===== src/rtl/alu_muldiv_seq_if.sv =====
//------------------------------------------------------------------------------
// Module : alu_muldiv_seq_if
// Brief  : Host request/result and shared-ALU bus for the mul/div sequencer.
// Rev    : 1.0
//------------------------------------------------------------------------------
`default_nettype none

interface alu_muldiv_seq_if;
    logic       start;
    logic       op_div;
    logic [9:0] opnd_a;
    logic [9:0] opnd_b;
    logic [9:0] host_a;
    logic [9:0] host_b;
    logic [1:0] host_op;
    logic [9:0] alu_a;
    logic [9:0] alu_b;
    logic [1:0] alu_op;
    logic [9:0] alu_result;
    logic       busy;
    logic       done;
    logic       err;
    logic [9:0] result_lo;
    logic [9:0] result_hi;

    modport master (
        output start, op_div, opnd_a, opnd_b, host_a, host_b, host_op, alu_result,
        input  alu_a, alu_b, alu_op, busy, done, err, result_lo, result_hi
    );

    modport slave (
        input  start, op_div, opnd_a, opnd_b, host_a, host_b, host_op, alu_result,
        output alu_a, alu_b, alu_op, busy, done, err, result_lo, result_hi
    );
endinterface

`default_nettype wire


===== src/rtl/alu_muldiv_seq.sv =====
//------------------------------------------------------------------------------
// Module : alu_muldiv_seq
// Brief  : Multi-cycle 10-bit multiply / unsigned divide on the shared ALU.
//          Optional MULDIV_EARLY_EXIT_EN ends a multiply once the multiplier is 0.
// Rev    : 1.0
//------------------------------------------------------------------------------
`default_nettype none

module alu_muldiv_seq #(
    parameter int ITER = 10
) (
    input  wire logic         clk,
    input  wire logic         rst,
    alu_muldiv_seq_if.slave   bus
);

    localparam logic [2:0] S_IDLE    = 3'd0;
    localparam logic [2:0] S_MUL     = 3'd1;
    localparam logic [2:0] S_DIV_CMP = 3'd2;
    localparam logic [2:0] S_DIV_SUB = 3'd3;
    localparam logic [2:0] S_FIN     = 3'd4;

    localparam logic [1:0] OP_ADD = 2'b00;
    localparam logic [1:0] OP_SUB = 2'b01;
    localparam logic [1:0] OP_LT  = 2'b11;

    localparam logic [3:0] K_LAST = 4'(ITER - 1);

    logic [2:0] state_q, state_d;
    logic       op_div_q, op_div_d;
    logic [9:0] a_q, a_d;          // multiplicand / dividend shifter
    logic [9:0] b_q, b_d;          // multiplier / divisor
    logic [9:0] acc_q, acc_d;      // product / quotient
    logic [9:0] rem_q, rem_d;
    logic [3:0] k_q, k_d;
    logic       err_pend_q, err_pend_d;
    logic       busy_q, busy_d;
    logic       done_q, done_d;
    logic       err_q, err_d;
    logic [9:0] res_lo_q, res_lo_d;
    logic [9:0] res_hi_q, res_hi_d;

    logic [9:0] w_rem_shift;
    logic       w_k_last;
    logic       w_div_zero;
    logic       w_div_range;

    assign w_rem_shift = {rem_q[8:0], a_q[9]};
    assign w_k_last    = (k_q == K_LAST);
    assign w_div_zero  = (bus.opnd_b == 10'd0);
    assign w_div_range = bus.opnd_a[9] | (|bus.opnd_b[9:8]);

    always_ff @(posedge clk) begin
        if (rst) begin
            state_q    <= S_IDLE;
            op_div_q   <= 1'b0;
            a_q        <= '0;
            b_q        <= '0;
            acc_q      <= '0;
            rem_q      <= '0;
            k_q        <= '0;
            err_pend_q <= 1'b0;
            busy_q     <= 1'b0;
            done_q     <= 1'b0;
            err_q      <= 1'b0;
            res_lo_q   <= '0;
            res_hi_q   <= '0;
        end else begin
            state_q    <= state_d;
            op_div_q   <= op_div_d;
            a_q        <= a_d;
            b_q        <= b_d;
            acc_q      <= acc_d;
            rem_q      <= rem_d;
            k_q        <= k_d;
            err_pend_q <= err_pend_d;
            busy_q     <= busy_d;
            done_q     <= done_d;
            err_q      <= err_d;
            res_lo_q   <= res_lo_d;
            res_hi_q   <= res_hi_d;
        end
    end

    always_comb begin
        state_d = state_q;
        case (state_q)
            S_IDLE: begin
                if (bus.start) begin
                    if (!bus.op_div) begin
`ifdef MULDIV_EARLY_EXIT_EN
                        state_d = w_div_zero ? S_FIN : S_MUL;
`else
                        state_d = S_MUL;
`endif
                    end else if (w_div_zero || w_div_range) begin
                        state_d = S_FIN;
                    end else begin
                        state_d = S_DIV_CMP;
                    end
                end
            end
            S_MUL: begin
                if (w_k_last) begin
                    state_d = S_FIN;
                end
`ifdef MULDIV_EARLY_EXIT_EN
                else if (b_q[9:1] == 9'd0) begin
                    state_d = S_FIN;
                end
`endif
            end
            // alu_result[0] is the "shifted rem < divisor" flag from the LT op
            S_DIV_CMP: begin
                if (!bus.alu_result[0]) begin
                    state_d = S_DIV_SUB;
                end else if (w_k_last) begin
                    state_d = S_FIN;
                end
            end
            S_DIV_SUB: state_d = w_k_last ? S_FIN : S_DIV_CMP;
            S_FIN:     state_d = S_IDLE;
            default:   state_d = S_IDLE;
        endcase
    end

    always_comb begin
        op_div_d   = op_div_q;
        a_d        = a_q;
        b_d        = b_q;
        acc_d      = acc_q;
        rem_d      = rem_q;
        k_d        = k_q;
        err_pend_d = err_pend_q;
        busy_d     = busy_q;
        done_d     = 1'b0;
        err_d      = err_q;
        res_lo_d   = res_lo_q;
        res_hi_d   = res_hi_q;
        case (state_q)
            S_IDLE: begin
                if (bus.start) begin
                    op_div_d   = bus.op_div;
                    a_d        = bus.opnd_a;
                    b_d        = bus.opnd_b;
                    k_d        = '0;
                    busy_d     = 1'b1;
                    acc_d      = '0;
                    rem_d      = '0;
                    err_pend_d = 1'b0;
                    if (bus.op_div && w_div_zero) begin
                        acc_d      = 10'h3FF;
                        rem_d      = bus.opnd_a;
                        err_pend_d = 1'b1;
                    end else if (bus.op_div && w_div_range) begin
                        err_pend_d = 1'b1;
                    end
                end
            end
            S_MUL: begin
                if (b_q[0]) begin
                    acc_d = bus.alu_result;
                end
                a_d = a_q << 1;
                b_d = b_q >> 1;
                k_d = k_q + 4'd1;
            end
            S_DIV_CMP: begin
                rem_d = w_rem_shift;
                a_d   = a_q << 1;
                if (bus.alu_result[0]) begin
                    acc_d = {acc_q[8:0], 1'b0};
                    k_d   = k_q + 4'd1;
                end
            end
            S_DIV_SUB: begin
                rem_d = bus.alu_result;
                acc_d = {acc_q[8:0], 1'b1};
                k_d   = k_q + 4'd1;
            end
            S_FIN: begin
                busy_d   = 1'b0;
                done_d   = 1'b1;
                err_d    = err_pend_q;
                res_lo_d = acc_q;
                res_hi_d = op_div_q ? rem_q : 10'd0;
            end
            default: ;
        endcase
    end

    // ALU drive depends only on registered state, never on alu_result
    always_comb begin
        bus.alu_a  = bus.host_a;
        bus.alu_b  = bus.host_b;
        bus.alu_op = bus.host_op;
        case (state_q)
            S_MUL: begin
                bus.alu_a  = acc_q;
                bus.alu_b  = a_q;
                bus.alu_op = OP_ADD;
            end
            S_DIV_CMP: begin
                bus.alu_a  = w_rem_shift;
                bus.alu_b  = b_q;
                bus.alu_op = OP_LT;
            end
            S_DIV_SUB: begin
                bus.alu_a  = rem_q;
                bus.alu_b  = b_q;
                bus.alu_op = OP_SUB;
            end
            default: ;
        endcase
    end

    assign bus.busy      = busy_q;
    assign bus.done      = done_q;
    assign bus.err       = err_q;
    assign bus.result_lo = res_lo_q;
    assign bus.result_hi = res_hi_q;

endmodule

`default_nettype wire


===== src/flat_wrapper.sv =====
// flat-port wrapper written by rule: the top's interface ports become plain ports
module alu_muldiv_seq_flat 
#(
    parameter int ITER = 10
)
  (clk, rst, bus_start, bus_op_div, bus_opnd_a, bus_opnd_b, bus_host_a, bus_host_b, bus_host_op, bus_alu_result, bus_alu_a, bus_alu_b, bus_alu_op, bus_busy, bus_done, bus_err, bus_result_lo, bus_result_hi);
  alu_muldiv_seq_if bus_i ();
  input  wire logic clk;
  input  wire logic rst;
  input wire logic [$bits(bus_i.start)-1:0] bus_start;
  input wire logic [$bits(bus_i.op_div)-1:0] bus_op_div;
  input wire logic [$bits(bus_i.opnd_a)-1:0] bus_opnd_a;
  input wire logic [$bits(bus_i.opnd_b)-1:0] bus_opnd_b;
  input wire logic [$bits(bus_i.host_a)-1:0] bus_host_a;
  input wire logic [$bits(bus_i.host_b)-1:0] bus_host_b;
  input wire logic [$bits(bus_i.host_op)-1:0] bus_host_op;
  input wire logic [$bits(bus_i.alu_result)-1:0] bus_alu_result;
  output wire logic [$bits(bus_i.alu_a)-1:0] bus_alu_a;
  output wire logic [$bits(bus_i.alu_b)-1:0] bus_alu_b;
  output wire logic [$bits(bus_i.alu_op)-1:0] bus_alu_op;
  output wire logic [$bits(bus_i.busy)-1:0] bus_busy;
  output wire logic [$bits(bus_i.done)-1:0] bus_done;
  output wire logic [$bits(bus_i.err)-1:0] bus_err;
  output wire logic [$bits(bus_i.result_lo)-1:0] bus_result_lo;
  output wire logic [$bits(bus_i.result_hi)-1:0] bus_result_hi;
  assign bus_i.start = bus_start;
  assign bus_i.op_div = bus_op_div;
  assign bus_i.opnd_a = bus_opnd_a;
  assign bus_i.opnd_b = bus_opnd_b;
  assign bus_i.host_a = bus_host_a;
  assign bus_i.host_b = bus_host_b;
  assign bus_i.host_op = bus_host_op;
  assign bus_i.alu_result = bus_alu_result;
  assign bus_alu_a = bus_i.alu_a;
  assign bus_alu_b = bus_i.alu_b;
  assign bus_alu_op = bus_i.alu_op;
  assign bus_busy = bus_i.busy;
  assign bus_done = bus_i.done;
  assign bus_err = bus_i.err;
  assign bus_result_lo = bus_i.result_lo;
  assign bus_result_hi = bus_i.result_hi;
  alu_muldiv_seq #(.ITER(ITER)) u_core (.clk(clk), .rst(rst), .bus(bus_i));
endmodule

===== config.mk =====
export PLATFORM = asap7
export DESIGN_NAME = alu_muldiv_seq_flat
export DESIGN_NICKNAME = d
export VERILOG_FILES = /design/src/rtl/alu_muldiv_seq_if.sv /design/src/rtl/alu_muldiv_seq.sv /design/src/flat_wrapper.sv
export SDC_FILE = /design/constraint.sdc
export NUM_CORES = 1
export LEC_CHECK = 0
export ABC_AREA = 1
export BUFFER_PORTS_ARGS = -buffer_cell BUFx4_ASAP7_75t_R
export CORE_UTILIZATION = 55
export CORNER = BC
export CTS_BUF_LIST = BUFx2_ASAP7_75t_R
export DETAILED_ROUTE_END_ITERATION = 8
export GPL_ROUTABILITY_DRIVEN = 0
export HOLD_SLACK_MARGIN = 15.0
export PLACE_DENSITY = 0.8
export SYNTH_ARGS = -nofsm -noshare
export SYNTH_HDL_FRONTEND = slang
export SYNTH_SLANG_ARGS = --single-unit
export TNS_END_PERCENT = 10

===== constraint.sdc =====
# times in ps, capacitances in fF
create_clock -name clk -period 570 [get_ports clk]
set_clock_uncertainty 15 [all_clocks]
set_input_delay 57 -clock clk [delete_from_list [all_inputs] [get_ports clk]]
set_output_delay 57 -clock clk [all_outputs]
set_load 2 [all_outputs]

# After elaboration in Yosys (flattened, before gate mapping)
# Cells that the tools add are included.
# totals
inputBits,56
regBits,72
# op_classes
bitwise_logic,1
n_eq_ne,8
reduce_logical,22
n_addsub,1
n_mux,31
# op_table
cell,n
10-bit 2-to-1 mux,9
10-bit one-hot mux with 2 select lines,3
10-bit one-hot mux with 3 select lines,2
10-bit one-hot mux with 4 select lines,1
3-bit 2-to-1 mux,6
3-bit one-hot mux with 4 select lines,1
4-bit one-hot mux with 3 select lines,1
10-bit logical NOT,1
2-bit AND reduction,5
4-bit 2-to-1 mux,2
2-bit OR reduction,4
3-bit by 2-bit equality test with 1-bit output (second input constant),2
2-bit one-hot mux with 3 select lines,1
2-bit nonzero test,3
3-bit nonzero test,2
4-bit by 1-bit adder with 4-bit output (second input constant),1
4-bit equality test (second input constant),1
1-bit 2-to-1 mux,4
2-bit inequality test (second input constant),2
4-bit AND reduction,1
4-bit nonzero test,1
3-bit by 1-bit equality test with 1-bit output (second input constant),1
3-bit equality test (second input constant),1
3-bit logical NOT,1
6 further kinds,7

# Depth between registers and ports, before layout
# Gate-level depths: netlist (run 1).
# logic_depth
word_depth,7
depth_mapped,9
mapped_depth_nobuf,8

# Worst setup path after synthesis (run 1)
# No wires, ideal clock.
# synth_timing
kind,register -> output
start,reg u_core.state_q[1]
end,out bus_alu_b[1]
path_buffers,1
setup_slack_ps,322.9
path_stages_with_launch,7
arrival_ps,175.1
path_cell_list,DFFHQNx1 INVx2 NOR2x2 NAND2x2 BUFx2 NOR2x1 AO221x1
# synth_via
elab_chain_len,3
# synth_lines
item,line,text
"start, declared",alu_muldiv_seq.sv:29,"logic [2:0] state_q, state_d;"
"start signal, assigned",alu_muldiv_seq.sv:69,state_q <= state_d;
3-bit by 2-bit equality test with 1-bit output,alu_muldiv_seq.sv:197,case (state_q)
2-bit OR reduction (no source line),-,
10-bit one-hot mux with 2 select lines *,alu_muldiv_seq.sv:197,
"end, declared",flat_wrapper.sv:19,output wire logic [$bits(bus_i.alu_b)-1:0] bus_alu_b;
# Every way passes the cells marked *; elsewhere a longest branch is shown, timed or not.

# Worst setup path in the final report (run 1)
# layout_timing
start,reg u_core.state_q[2]
end,out bus_alu_b[9]
# The elaborated chain is that of the path after synthesis.

==> flow_metrics.py, run 1 <==
metrics = {
    "global_routing": {
        "grt_max_degree": 38,
        "grt_pass1_wl_um": 2372,
        "grt_pass1_vias": 4916,
        "gr-total-overflow": 0,
        "grt_usage_pct": 10.92,
    },
    "critical_path": {
        "worstPathRequired_ps": 498,
        "crit_chain": "AND2x2 -> INVx1 -> AOI22x1 -> OAI21x1 -> BUFx4",
        "max_stage_delay_ps": 93,
        "slowest_stage": "DFFHQNx1",
        "cp_max_fo": 22,
        "r2r-end": "u_core.acc_q[8]",
        "r2r_slack_ps": 203,
        "crit_path_end_kind": "output port",
        "arrival_ps": 338,
        "startpoint": "u_core.state_q[2]",
        "rr_worst_depth": 5,
        "cp-endpoint": "bus_alu_b[9]",
        "timing.rr.start": "u_core.state_q[2]",
        "start_kind": "flop",
        "path_class": "reg -> out",
    },
    "yosys": {
        "synth_compound_area_share_pct": 32.52,
        "syn-num-nets": 630,
        "ys_seq_elements": 72,
        "synth_fa_ha_area_share_pct": 0,
        "yosysSeqAreaShare_pct": 31.03,
        "synth_cell_types": 27,
        "syn_area_sq_um": 67.65,
        "avgSynthCellArea_sq_um": 0.1179,
        "synth.top_cell.area_share_pct": 31.03,
        "synth_comb_area_leader": "compound AO/OA/AOI/OAI gates",
        "yosysTopAreaCell": "DFFHQNx1",
        "syn-instance-count": 574,
        "yosys.area_share.simple_pct": 26.03,
        "synth.area.top_cells": "DFFHQNx1 31%, AOI21x1 8.3%, OAI21x1 8.3%",
        "yosysWarnings": 1,
        "yosys.area_share.xor_xnor_pct": 0.2371,
    },
    "detailed_routing": {
        "route.detailed.drc": 0,
        "wl_m2_um": 543,
        "route.m4.wl_um": 176,
        "postRouteWirelength_um": 1485,
        "ant_nets": 0,
        "wl_m3_um": 714,
        "via_count": 5151,
        "drt_iter0_markers": 116,
        "viasPerCell": 6.989,
        "wl_per_cell_um": 2.015,
        "dr.pass1.iters": 4,
    },
    "timing": {
        "slew_violations": 0,
        "finalHoldViolations": 0,
        "timing.final.crit_share_pct": 71.95,
        "rsz0062_at_grt": "false",
        "max_freq_mhz": 2438,
        "fin_crit_ps": 410.1,
        "worst_slew_pin_slew_ps": 210.8,
        "setup_tns_ps": 0,
        "setup_viol_count_final": 0,
        "relSlewSlack_pct": 34.13,
    },
    "clock_tree": {
        "cts_buffers": 9,
        "path_clk_slew_ps": 27,
        "ctsResizeCount": 0,
        "cts_hold_buffers": 0,
        "cts_tree": "built",
        "htreeDepth": 3,
        "ctsRootBufferMaster": "BUFx2",
        "insertion_delay_ps": 47,
        "cts.path.max_buffers": 2,
        "cts.sink_count": 72,
        "cts_setup_buffers": 0,
    },
    "finish": {
        "area_delta_synth_final_pct": 16.08,
        "num-fill-cells": 669,
        "final_layout_size_suffix_gt1_share_pct": 31.05,
        "multi_input_area_sq_um": 39.77,
        "nNetsFinal": 708,
        "seq_area_sq_um": 21.00,
        "diodes": 0,
        "final_cell_mix": "100 x BUFx4, 87 x INVx1, 72 x DFFHQNx1, 60 x NOR2x1, 51 x NAND2x1",
        "final_common_cell": "BUFx4",
    },
    "power_and_ir_drop": {
        "total_power_uw": 523.7,
        "power_density_mw_per_mm2": 6669,
        "p_leak_uw": 0.04753,
        "peakVddDrop_mv": 3.684,
    },
    "floorplanning": {
        "chipHeight_um": 13.09,
        "core_area_sq_um": 119.0,
        "fp.dieW_um": 13.09,
        "start_util_pct": 56.86,
        "ios": 101,
        "rows": 40,
        "die-area_sq_um": 171.3,
    },
    "worst_hold_path": {
        "hold_class": "in -> reg",
    },
    "placement": {
        "dp_hpwl_um": 1174,
        "numPortBuffers": 100,
    },
    "run_status": {
        "status": "completed",
    },
    "run": {
        "cap_violations": 0,
    },
}
==> layer usage <==
layer,vias to the layer above,share of wire [%],GRT usage [%]
M6,0,0,0
M3,341,48,22.01
M5,0,3.3,3.205
M4,54,12,2.867
M2,2724,37,25.16
M1,2032,-,-
M7,-,0,0
==> power breakdown <==
part	internal, uW	total (uW)	switching, uW
clock	26.5	97.3	70.8
combinational	83.6	194	110
sequential	215	232	17.4
==> cells in the mapped netlist <==
| master | count |
|---|---|
| INVx1 | 87 |
| DFFHQNx1 | 72 |
| NOR2x1 | 60 |
| NAND2x1 | 51 |
| AOI21x1 | 48 |
| OAI21x1 | 48 |
| AO21x1 | 29 |
| BUFx2 | 27 |
| OA21x2 | 26 |
| AND2x2 | 23 |
| NOR2x2 | 23 |
| AND3x1 | 15 |
| AO32x1 | 13 |
| AO22x1 | 11 |
| AO221x1 | 9 |
| INVx2 | 5 |
| OR2x2 | 5 |
| NAND2x2 | 4 |
| OAI22x1 | 4 |
| AOI22x1 | 3 |
| BUFx3 | 3 |
| BUFx6f | 2 |
| OR4x1 | 2 |
| AOI211x1 | 1 |
| BUFx12f | 1 |
| OA22x2 | 1 |
| XOR2x2 | 1 |
==> worst max-delay path, delay by kind of cell (launching register included) <==
| kind | cells | cell delay, ps |
|---|---|---|
| buffers and inverters | 2 | 91 |
| AO/OA/AOI/OAI | 2 | 43 |
| flip-flops | 1 | 93 |
| AND/OR/NAND/NOR | 1 | 57 |
==> sequential cells by signal, indices dropped and copies added, names as in the netlist <==
name / cells
u_core.rem_q: 10
u_core.bus.busy: 1
u_core.bus.err: 1
u_core.bus.result_hi: 10
u_core.bus.result_lo: 10
u_core.state_q: 3
u_core.bus.done: 1
u_core.a_q: 10
u_core.k_q: 4
u_core.b_q: 10
u_core.err_pend_q: 1
u_core.acc_q: 10
u_core.op_div_q: 1
==> layout make-up <==
| class | instances | share of cell area (%) |
|---|---|---|
| flip-flops and latches | 72 | 26.74 |
| clock buffers | 9 | 0.8355 |
| inverters | 92 | 5.217 |
| multi-input cells | 377 | 50.65 |
| clock inverters | 7 | 0.5941 |
| repair buffers | 100 | 13.00 |
| well taps | 80 | 2.971 |
==> worst min path at each step <==
stage,from,cells after the start,endpoint
5_1_grt,bus_op_div,3,u_core.state_q[0]
4_1_cts,bus_op_div,3,u_core.state_q[0]
2_1_floorplan,u_core.err_pend_q,2,u_core.bus.err
6_report,bus_op_div,3,u_core.state_q[0]
3_5_place_dp,u_core.bus.result_hi[7],2,u_core.bus.result_hi[7]
3_3_place_gp,u_core.bus.result_hi[6],2,u_core.bus.result_hi[6]
==> kinds of logic (layout without fill, tap and decap cells) <==
logic type | Yosys count | after routing
AOI/OAI and AO/OA | 193 | 193
buffers and inverters | 125 | 208
DFF | 72 | 72
and+or+nand+nor | 183 | 183
xor gates and xnor gates | 1 | 1
==> metrics by stage <==
| step | hold slack, ps | util [%] | instances | setup slack [ps] | area, sq um |
|---|---|---|---|---|---|
| floorplan | 28.13 | - | 574 | 322.9 | 67.65 |
| global placement | 27.81 | 65.06 | 721 | 216.7 | 77.41 |
| detailed placement | 27.86 | 65.06 | 721 | 207.7 | 77.41 |
| CTS | 16.51 | 66.00 | 737 | 166.3 | 78.53 |
| global route | 15.45 | 66.00 | 737 | 150.0 | 78.53 |
| finish | 17.71 | 66.00 | 737 | 159.9 | 78.53 |
(Power assumes the default switching activity.)
==> run 2: changes to the inputs <==
ABC_AREA = 0   (was 1)
PLACE_DENSITY = 0.81   (was 0.8)
clock period = 415 ps   (was 570 ps; I/O delays follow)
==> flow_metrics.py, run 2 <==
metrics = {
    "run_status": {
        "status": "completed",
    },
    "yosys": {
        "avgSynthCellArea_sq_um": 0.1345,
        "syn-instance-count": 470,
        "ys_seq_elements": 72,
        "synth.area.top_cells": "DFFHQNx1 33%, OA21x2 5.5%, OAI22x1 5.3%",
        "synthTopCellsByCount": "72 x DFFHQNx1, 52 x INVx1, 34 x OA21x2, 33 x NAND2x1, 31 x AND2x2",
        "yosysTopAreaCell": "DFFHQNx1",
        "yosys_most_used_dff": "DFFHQNx1",
        "synth.most_common_cell": "DFFHQNx1",
        "syn-num-nets": 526,
        "yosysSeqAreaShare_pct": 33.21,
        "async_flop_share_pct": 0,
        "synth.top_cell.area_share_pct": 33.21,
        "syn_area_sq_um": 63.22,
        "yosysWarnings": 1,
        "synth_cell_types": 35,
    },
    "timing": {
        "timing.final.crit_share_pct": 82.91,
        "fin_crit_ps": 344.1,
        "relSlewSlack_pct": 54.23,
        "finalHoldViolations": 0,
        "setup_tns_ps": 0,
        "slew_violations": 0,
        "rsz0062_at_grt": "false",
        "hold_slack_ps": 16.75,
        "worst_slew_pin_slew_ps": 146.5,
        "max_freq_mhz": 2906,
        "setup_viol_count_final": 0,
        "fin_ws_ps": 70.94,
    },
    "finish": {
        "final_layout_size_suffix_gt1_share_pct": 48.65,
        "diodes": 0,
        "final_cell_mix": "100 x BUFx4, 72 x DFFHQNx1, 52 x INVx1, 51 x BUFx2, 34 x OA21x2",
        "layout.cells.non_filler": 670,
        "final_common_cell": "BUFx4",
        "nNetsFinal": 643,
        "finish.utilization_pct": 68.48,
        "area_delta_synth_final_pct": 21.96,
        "multi_input_area_sq_um": 36.54,
        "num-fill-cells": 558,
        "seq_area_sq_um": 21.00,
    },
    "detailed_routing": {
        "wl_per_cell_um": 2.296,
        "drt_iter0_markers": 154,
        "via_count": 5171,
        "viasPerCell": 7.718,
        "route.detailed.drc": 0,
        "postRouteWirelength_um": 1538,
        "ant_nets": 0,
        "dr.pass1.iters": 4,
    },
    "critical_path": {
        "path_class": "reg -> out",
        "crit_path_end_kind": "output port",
        "cp_max_fo": 27,
        "arrival_ps": 288,
        "start_kind": "flop",
        "worstPathRequired_ps": 359,
        "rr_worst_depth": 3,
    },
    "floorplanning": {
        "core_area_sq_um": 112.6,
        "start_util_pct": 56.15,
        "die-area_sq_um": 161.8,
        "chipHeight_um": 12.72,
        "fp.dieW_um": 12.72,
        "rows": 39,
        "ios": 101,
    },
    "clock_tree": {
        "insertion_delay_ps": 49,
        "path_clk_slew_ps": 29,
        "cts.sink_count": 72,
        "ctsResizeCount": 0,
        "cts_tree": "built",
        "cts_buffers": 9,
        "cts.path.max_buffers": 2,
        "htreeDepth": 3,
        "ctsRootBufferMaster": "BUFx2",
    },
    "global_routing": {
        "grt_usage_pct": 11.47,
        "gr-total-overflow": 0,
        "grt_pass1_wl_um": 2396,
        "grt_max_degree": 35,
        "grt_pass1_vias": 4699,
    },
    "run": {
        "cap_violations": 0,
    },
    "worst_hold_path": {
        "holdPathStages": 4,
        "hold_class": "in -> reg",
    },
    "power_and_ir_drop": {
        "peakVddDrop_mv": 4.146,
        "power_density_mw_per_mm2": 8899,
        "p_leak_uw": 0.04556,
    },
    "placement": {
        "numPortBuffers": 100,
        "dp_slack_ps": 130.8,
        "dp_hpwl_um": 1099,
        "dp.cells": 613,
    },
}
[run 2: metal layers]
layer / wire length, um / up-vias / global-route usage (%) / share of wire (%)
M1: - / 1944 / - / -
M2: 586 / 2742 / 28.11 / 38
M3: 704 / 409 / 21.45 / 46
M4: 179 / 76 / 2.490 / 12
M5: 67 / 0 / 4.211 / 4.4
M6: 0 / 0 / 0 / 0
M7: 0 / - / 0 / 0
[run 2: layout make-up]
class	count	share of cell area, %
multi-input cells	304	47.39
inverters	54	3.101
well taps	78	2.950
clock buffers	10	0.9455
repair buffers	146	17.68
flip-flops and latches	72	27.23
clock inverters	6	0.6997
[run 2: power breakdown]
group	leakage (uW)	internal (uW)	switching [uW]
clock	0.000843	42.6	106
sequential	0.0117	290	30.1
combinational	0.0330	114	103
total	0.0456	447	239
[run 2: kinds of logic after synthesis]
logic type / share of synthesized area (%)
AND/OR/NAND/NOR: 17.00
AO/OA/AOI/OAI: 40.80
flip-flops: 33.21
buffers and inverters: 8.994
[run 2: what timing repair did]
item / in CTS / in global routing
hold buffers: 40 / 1
setup buffers: 0 / 0
hold endpoints to repair: 33 / 1
[run 2: worst max-delay path: stages (launching register included)]
cell      delay [ps]
DFFHQNx1          40
BUFx3             33
INVx2             45
AND2x4            41
AO22x1            29
AO221x1           21
BUFx4             20
[run 2: final timing paths]
kind | from | end | slack, ps
worst max-delay path | u_core.state_q[1] | bus_alu_a[6] | 71
worst min register to register | u_core.bus.result_hi[6] | u_core.bus.result_hi[6] | 21
worst max register to register | u_core.state_q[2] | u_core.rem_q[5] | 131
worst min-delay path | bus_start | u_core.bus.busy | 17
[run 2: stage by stage]
step	power [uW]	cell area, sq um
2_1_floorplan	482.1	63.22
3_3_place_gp	534.7	72.84
3_5_place_dp	536.3	72.84
4_1_cts	683.5	77.03
5_1_grt	703.4	77.10
6_report	686.1	77.10
==> run 3: changes to the inputs <==
clock period = 320 ps   (was 415 ps; I/O delays follow)
==> flow_metrics.py, run 3 (synthesized netlist as in run 2, its figures left out) <==
metrics = {
    "global_routing": {
        "grt_pass1_wl_um": 2416,
        "gr-total-overflow": 0,
        "grt_max_degree": 28,
        "grt_pass1_vias": 4932,
        "grt_usage_pct": 11.62,
    },
    "timing": {
        "rsz0062_at_grt": "false",
        "slew_violations": 0,
        "relSlewSlack_pct": 57.18,
        "finalHoldViolations": 0,
        "worst_slew_pin_slew_ps": 137.0,
        "fin_crit_ps": 307.6,
        "setup_viol_count_final": 0,
        "max_freq_mhz": 3251,
        "timing.final.crit_share_pct": 96.13,
        "setup_tns_ps": 0,
    },
    "finish": {
        "final_cell_mix": "100 x BUFx4, 88 x BUFx2, 72 x DFFHQNx1, 52 x INVx1, 34 x OA21x2",
        "num-fill-cells": 534,
        "final_common_cell": "BUFx4",
        "diodes": 0,
        "final_layout_size_suffix_gt1_share_pct": 52.05,
        "area_delta_synth_final_pct": 26.91,
        "nNetsFinal": 685,
        "finish.utilization_pct": 71.26,
    },
    "detailed_routing": {
        "via_count": 5305,
        "ant_nets": 0,
        "wl_m3_um": 740,
        "wl_m2_um": 569,
        "route.detailed.drc": 0,
        "dr.pass1.iters": 5,
        "wl_per_cell_um": 2.190,
        "postRouteWirelength_um": 1559,
        "route.m4.wl_um": 187,
        "drt_iter0_markers": 164,
        "viasPerCell": 7.451,
    },
    "critical_path": {
        "startpoint": "u_core.state_q[0]",
        "cp_max_fo": 23,
        "crit_path_end_kind": "output port",
        "timing.rr.start": "u_core.state_q[0]",
        "path_class": "reg -> out",
        "worstPathRequired_ps": 273,
        "arrival_ps": 261,
        "r2r_slack_ps": 50,
        "start_kind": "flop",
    },
    "power_and_ir_drop": {
        "peakVddDrop_mv": 4.292,
        "p_leak_uw": 0.04834,
        "p_switching_uw": 313.2,
        "p_int_uw": 588.1,
        "seq_power_share_pct": 45.8,
        "power_density_mw_per_mm2": 11230,
        "sw_frac_of_total_pct": 34.75,
        "power_frac_clock_pct": 21.3,
        "pwr-share-comb_pct": 32.8,
    },
    "floorplanning": {
        "die-area_sq_um": 161.8,
        "start_util_pct": 56.15,
        "fp.dieW_um": 12.72,
        "ios": 101,
        "core_area_sq_um": 112.6,
        "chipHeight_um": 12.72,
        "rows": 39,
    },
    "clock_tree": {
        "ctsResizeCount": 0,
        "insertion_delay_ps": 49,
        "cts_buffers": 9,
        "ctsRootBufferMaster": "BUFx2",
        "htreeDepth": 3,
        "cts.sink_count": 72,
        "cts_tree": "built",
        "cts_hold_buffers": 77,
        "cts.path.max_buffers": 2,
        "path_clk_slew_ps": 29,
        "cts_setup_buffers": 0,
    },
    "run_status": {
        "status": "completed",
    },
    "placement": {
        "numPortBuffers": 100,
        "dp_hpwl_um": 1094,
    },
    "worst_hold_path": {
        "min_from": "bus_opnd_b[4]",
        "hold_class": "in -> reg",
    },
    "run": {
        "cap_violations": 0,
    },
}
==> run 3: cell types whose count changed in the layout (fill, tap and decap cells not counted) <==
cell / change
INVx4: -1
BUFx3: +5
INVx3: +1
BUFx2: +37
INVx5: -1
INVx6: +1
==> run 3: worst max-delay path, cell delays in order, from the launching register on <==
cell,delay [ps]
DFFHQNx1,65
INVx2,40
AND2x2,48
AOI22x1,17
OA22x2,18
BUFx4,18
==> run 3: area by class of cell <==
class / instances / area (sq um) / area share [%]
Multi-Input combinational cell: 304 / 36.54 / 45.54
Sequential cell: 72 / 21.00 / 26.17
Timing Repair Buffer: 188 / 16.77 / 20.90
Inverter: 54 / 2.391 / 2.980
Tap cell: 78 / 2.274 / 2.835
Clock buffer: 10 / 0.7290 / 0.9086
Clock inverter: 6 / 0.5395 / 0.6724
==> run 3: worst paths after layout <==
| kind | to | depth (start not counted) |
|---|---|---|
| min | u_core.b_q[4] | 5 |
| max | bus_alu_b[4] | 5 |
| max reg2reg | u_core.acc_q[3] | 7 |
| min reg2reg | u_core.bus.result_hi[5] | 1 |
==> run 3: stage by stage <==
stage	hold slack, ps	power [uW]	setup WS (ps)	instances	area [sq um]
floorplan	19.42	625.2	116.7	470	63.22
global placement	20.46	694.2	73.07	618	73.28
detailed placement	20.46	697.0	69.14	618	73.28
CTS	15.67	898.3	13.27	711	80.16
global route	15.06	924.7	2.734	712	80.23
finish	16.35	901.3	12.37	712	80.23
==> run 3: power by group through the flow <==
stage | clock [uW] | sequential (uW) | combinational (uW)
after detailed placement | 0 | 426 | 271
final | 192 | 413 | 296
after global routing | 204 | 415 | 306
after global placement | 0 | 425 | 269
after CTS | 192 | 412 | 294
after floorplan | 0 | 418 | 207
==> run 3: metal layers <==
layer / GRT usage, % / vias to the layer above / part of all wire (%)
M7: 0 / - / 0
M6: 0 / 0 / 0
M5: 3.933 / 0 / 4.0
M4: 3.125 / 74 / 12
M3: 22.42 / 408 / 47
M2: 27.45 / 2795 / 36
M1: - / 2028 / -
